### config.mk
export PLATFORM = ihp-sg13g2
export DESIGN_NAME = instr_fetch_unit
export DESIGN_NICKNAME = d
export VERILOG_FILES = /design/src/rtl/instr_fetch_unit.sv
export SDC_FILE = /design/constraint.sdc
export NUM_CORES = 1
export LEC_CHECK = 0
export BUFFER_PORTS_ARGS = -buffer_cell sg13g2_buf_2
export CAP_MARGIN = 20
export CORE_AREA = 25 25 228 231
export DETAILED_ROUTE_END_ITERATION = 12
export DIE_AREA = 0 0 253 256
export GPL_TIMING_DRIVEN = 1
export PLACE_DENSITY_LB_ADDON = 0.05
export SLEW_MARGIN = 10
export SYNTH_ARGS = -nofsm -noshare
export SYNTH_HDL_FRONTEND = slang
export SYNTH_SLANG_ARGS = --single-unit
### constraint.sdc
create_clock -name clk -period 4.47 [get_ports clk]
set_clock_uncertainty 0.15 [all_clocks]
set_input_delay 0.2235 -clock clk [delete_from_list [all_inputs] [get_ports clk]]
set_output_delay 0.2235 -clock clk [all_outputs]
set_load 0.005 [all_outputs]
### src/rtl/instr_fetch_unit.sv
// Fetch stage: PC, ROM addressing and a small instruction buffer drained by decode.
// Optional performance counters are compiled in when FETCH_PERF_CNT_EN is defined.
module instr_fetch_unit #(
  parameter logic [31:0] RESET_PC   = 32'h0000_0000,
  parameter int          FIFO_DEPTH = 2
) (
  input  logic        clk,
  input  logic        rst,
  output logic [31:0] rom_addr_o,
  input  logic [31:0] rom_data_i,
  input  logic        redirect_i,
  input  logic [31:0] redirect_pc_i,
  output logic        instr_valid_o,
  input  logic        instr_ready_i,
  output logic [31:0] instr_o,
  output logic [31:0] instr_pc_o,
  output logic        fault_o
`ifdef FETCH_PERF_CNT_EN
  ,
  output logic [31:0] perf_fetch_o,
  output logic [31:0] perf_stall_o
`endif
);

  localparam int PTR_W = $clog2(FIFO_DEPTH);
  localparam int CNT_W = PTR_W + 1;

  typedef enum logic {RUN, FAULT} state_t;

  state_t             state_reg, state_next;
  logic [31:0]        pc_reg, pc_next;
  logic [CNT_W-1:0]   count_reg, count_next;
  logic [PTR_W-1:0]   wr_ptr_reg, wr_ptr_next;
  logic [PTR_W-1:0]   rd_ptr_reg, rd_ptr_next;
  logic               fault_reg, fault_next;
  logic               push, pop, full;

  logic [31:0]        data_mem [FIFO_DEPTH];
  logic [31:0]        pc_mem   [FIFO_DEPTH];
  logic [FIFO_DEPTH-1:0] wr_en;

  function automatic logic [PTR_W-1:0] ptr_inc(input logic [PTR_W-1:0] p);
    return (p == PTR_W'(FIFO_DEPTH - 1)) ? '0 : p + 1'b1;
  endfunction

  assign full          = (count_reg == CNT_W'(FIFO_DEPTH));
  assign instr_valid_o = (state_reg == RUN) && (count_reg != '0);
  assign pop           = instr_valid_o && instr_ready_i;
  assign rom_addr_o    = {2'b00, pc_reg[31:2]};
  assign instr_o       = data_mem[rd_ptr_reg];
  assign instr_pc_o    = pc_mem[rd_ptr_reg];
  assign fault_o       = fault_reg;

  always_comb begin
    state_next  = state_reg;
    pc_next     = pc_reg;
    count_next  = count_reg;
    wr_ptr_next = wr_ptr_reg;
    rd_ptr_next = rd_ptr_reg;
    fault_next  = fault_reg;
    push        = 1'b0;
    case (state_reg)
      RUN: begin
        if (redirect_i) begin
          // A redirect flushes the buffer and wins over any pop this cycle.
          count_next  = '0;
          wr_ptr_next = '0;
          rd_ptr_next = '0;
          if (redirect_pc_i[1:0] == 2'b00) begin
            pc_next = redirect_pc_i;
          end else begin
            state_next = FAULT;
            fault_next = 1'b1;
          end
        end else begin
          // A full buffer is never written, even when the head leaves this cycle.
          push = !full;
          if (push) begin
            wr_ptr_next = ptr_inc(wr_ptr_reg);
            pc_next     = pc_reg + 32'd4;
          end
          if (pop) begin
            rd_ptr_next = ptr_inc(rd_ptr_reg);
          end
          count_next = count_reg + CNT_W'(push) - CNT_W'(pop);
        end
      end
      FAULT: begin
        state_next = FAULT;
      end
      default: begin
        state_next = RUN;
      end
    endcase
  end

  always_ff @(posedge clk or posedge rst) begin
    if (rst) begin
      state_reg  <= RUN;
      pc_reg     <= RESET_PC;
      count_reg  <= '0;
      wr_ptr_reg <= '0;
      rd_ptr_reg <= '0;
      fault_reg  <= 1'b0;
    end else begin
      state_reg  <= state_next;
      pc_reg     <= pc_next;
      count_reg  <= count_next;
      wr_ptr_reg <= wr_ptr_next;
      rd_ptr_reg <= rd_ptr_next;
      fault_reg  <= fault_next;
    end
  end

  genvar gi;
  generate
    for (gi = 0; gi < FIFO_DEPTH; gi++) begin : g_wr_en
      assign wr_en[gi] = push && (wr_ptr_reg == PTR_W'(gi));
    end
  endgenerate

  // Storage is cleared on reset so the head reads as zero before the first push.
  always_ff @(posedge clk or posedge rst) begin
    if (rst) begin
      for (int i = 0; i < FIFO_DEPTH; i++) begin
        data_mem[i] <= '0;
        pc_mem[i]   <= '0;
      end
    end else begin
      for (int i = 0; i < FIFO_DEPTH; i++) begin
        if (wr_en[i]) begin
          data_mem[i] <= rom_data_i;
          pc_mem[i]   <= pc_reg;
        end
      end
    end
  end

`ifdef FETCH_PERF_CNT_EN
  logic [31:0] perf_fetch_reg, perf_stall_reg;

  always_ff @(posedge clk or posedge rst) begin
    if (rst) begin
      perf_fetch_reg <= '0;
      perf_stall_reg <= '0;
    end else begin
      if (push) begin
        perf_fetch_reg <= perf_fetch_reg + 32'd1;
      end
      if ((state_reg == RUN) && full) begin
        perf_stall_reg <= perf_stall_reg + 32'd1;
      end
    end
  end

  assign perf_fetch_o = perf_fetch_reg;
  assign perf_stall_o = perf_stall_reg;
`endif

endmodule

==> out/metrics.cfg <==
[outcome]
status = finished, violations left
violations = max-fanout violations

[placement]
placed_cell_area_mm2 = 0.0159
gp_congestion = 0.530
place_inst = 860
port-buffer-count = 163
hpwl_um = 25900

[routing]
ant_nets = 0
drc = 0
dr.pass1.iters = 4
first_iter_violations = 238
wire_per_inst_um = 34.0
vias_per_cell = 6.24
wl_um = 33300
num_vias = 6113

[final_layout]
diodes = 0
fin_cells = 979
syn_to_final_growth_pct = 26.8
n_fill_cell = 2421
stdcell_area_mm2 = 0.0185
drive_above_1_share_pct = 22.1
final_cell_mix = mux2_1 (180), dfrbpq_1 (166), buf_2 (163)
layout_commonest_cell = mux2_1
nNetsFinal = 1043

[run]
maxCapViolations = 0

[synth]
avgSynthCellArea_um2 = 20.7
synth.cell_area_mm2 = 0.0146
ys_seq_elements = 166
synth_cell_types = 30
syn_inst = 706
yosysSeqAreaShare_pct = 55.7
ys.warnings.count = 1

[setup_path]
crit_top_cell = buf_1
slowest_stage = buf_1
crit_type = reg -> reg
worst-path-max-fanout = 8
start_kind = flop
critical_path_required_ps = 4570
arrival_ps = 2380
cp_cell_sequence = nor2_1 > nand2_1 > nor2_1 > buf_1 > buf_1 > buf_1 > buf_1 > buf_1 > mux2_1
cp.buffers_inverters = 5
end_kind = flop
cp_top_family = buffers and inverters
ff2ff_setup_slack_ps = 2190
max_stage_delay_ps = 270

[clock_tree]
clock_sinks = 166
numCtsBuffers = 49
ctsResizeCount = 0
clk_pin_slew_ps = 30
clock_latency_ps = 370
cts_buffer_depth = 3
post-cts-setup-buffers = 0
cts_tree = built
hold_buffers = 64
cts_root_buffer = buf_8
htree_levels = 5

[floorplan]
die_h_um = 256
taps = 0
ios = 166
dieArea_mm2 = 0.0648
core_mm2 = 0.0413
die_w_um = 253
num_rows = 54
start_util_pct = 35.3

[timing]
finalMaxSlewViolations = 0
setup-violations-final = 0
slew_headroom_pct = 85.1
min_period_over_period_pct = 51.1
worst_pin_slew_ps = 374
grt_setup_unrepaired = no
setup_tns_ps = 0
period_minus_slack_ps = 2280
hold_viol = 0
fmax_mhz = 438
fanout_violations = 1

[pwr]
p_per_area_mw_per_mm2 = 224
ir_drop_uv = 3100
leakage_uw = 1.56

[grt]
grtUsageTotal_pct = 6.79
antenna_found_initial = 0
grt_start_max_net_pins = 17
grt_pass1_wl_um = 50900
grt_pass1_vias = 6918
grt-ovfl-total = 0

[worst_hold_path]
hold_class = in -> reg

-- Yosys cell counts, drive strengths merged --
cell	n	area (um2)
or2	5	45.4
nand2b	12	109
nor4	9	109
and2	9	81.6
a221oi	5	72.6
nand3	19	172
a21oi	14	127
and4	4	58.1
inv	17	92.5
dfrbpq	166	8130
or4	2	29.0
nor2	32	232
nand4	10	109
a22oi	14	152
xor2	1	14.5
a21o	5	63.5
mux2	181	3290
buf	89	735
nor2b	4	36.3
nand2	31	225
o21ai	52	472
tielo	1	7.26
nor3	22	214
and3	2	25.4
-- tightest hold or removal path, delay by kind of cell --
| kind | cells | cell delay, ps |
|---|---|---|
| buffers and inverters | 1 | 60 |
| AND/OR/NAND/NOR | 2 | 170 |
-- per-layer routing --
layer | vias up | wire (um) | GRT usage (%)
Metal3 | 77 | 15600 | 11.4
Metal2 | 2907 | 17300 | 16.2
Metal1 | 3129 | - | -
Metal4 | 0 | 390 | 0.0932
Metal5 | - | 0 | 0
-- area by class of cell --
cell class,instances,area (um2),share of cell area (%)
Sequential cell,166,8130,43.9
Multi-Input combinational cell,433,5630,30.4
Timing Repair Buffer,306,3100,16.7
Clock buffer,49,1500,8.13
Inverter,17,92.5,0.500
Clock inverter,6,32.7,0.176
Tie cell,2,14.5,0.0784
-- logic make-up (layout without fill, tap and decap cells) --
| logic type | after synthesis | count (layout) | synth area share (%) |
|---|---|---|---|
| and+or+nand+nor | 161 | 161 | 9.90 |
| DFF | 166 | 166 | 55.7 |
| AOI/OAI and AO/OA | 90 | 90 | 6.07 |
| muxes | 181 | 181 | 22.5 |
| other | 1 | 2 | 0.0497 |
| buffers and inverters | 106 | 378 | 5.67 |
| xor gates and xnor gates | 1 | 1 | 0.0994 |
-- where the power goes --
part | total [uW] | switching [uW] | internal, uW
clock network | 1560 | 495 | 1060
registers | 2260 | 73.8 | 2190
logic | 318 | 132 | 186
total | 4140 | 701 | 3440
-- per-stage QoR --
stage                     util (%)  hold slack [ps]  power, uW  worst slack, ps
after floorplan                  -              113       2450             1070
after global placement        38.5              124       2570             2170
after detailed placement      38.5              129       2570             2130
after CTS                     44.8            0.725       4180             2160
after global routing          44.8             8.23       4290             1980
final                         44.8             19.2       4140             2190
-- worst paths after layout --
path / startpoint / to / depth (start not counted)
setup / recovery: state_reg / data_mem[49] / 9
max in group asynchronous: rst / pc_reg[19] / 7
hold reg to reg: fault_o / fault_o / 2
setup reg to reg: state_reg / data_mem[49] / 9
min in group asynchronous: rst / data_mem[13] / 2
hold / removal: redirect_pc_i[28] / pc_reg[28] / 3
No activity file was read; power rests on OpenSTA's default activity.
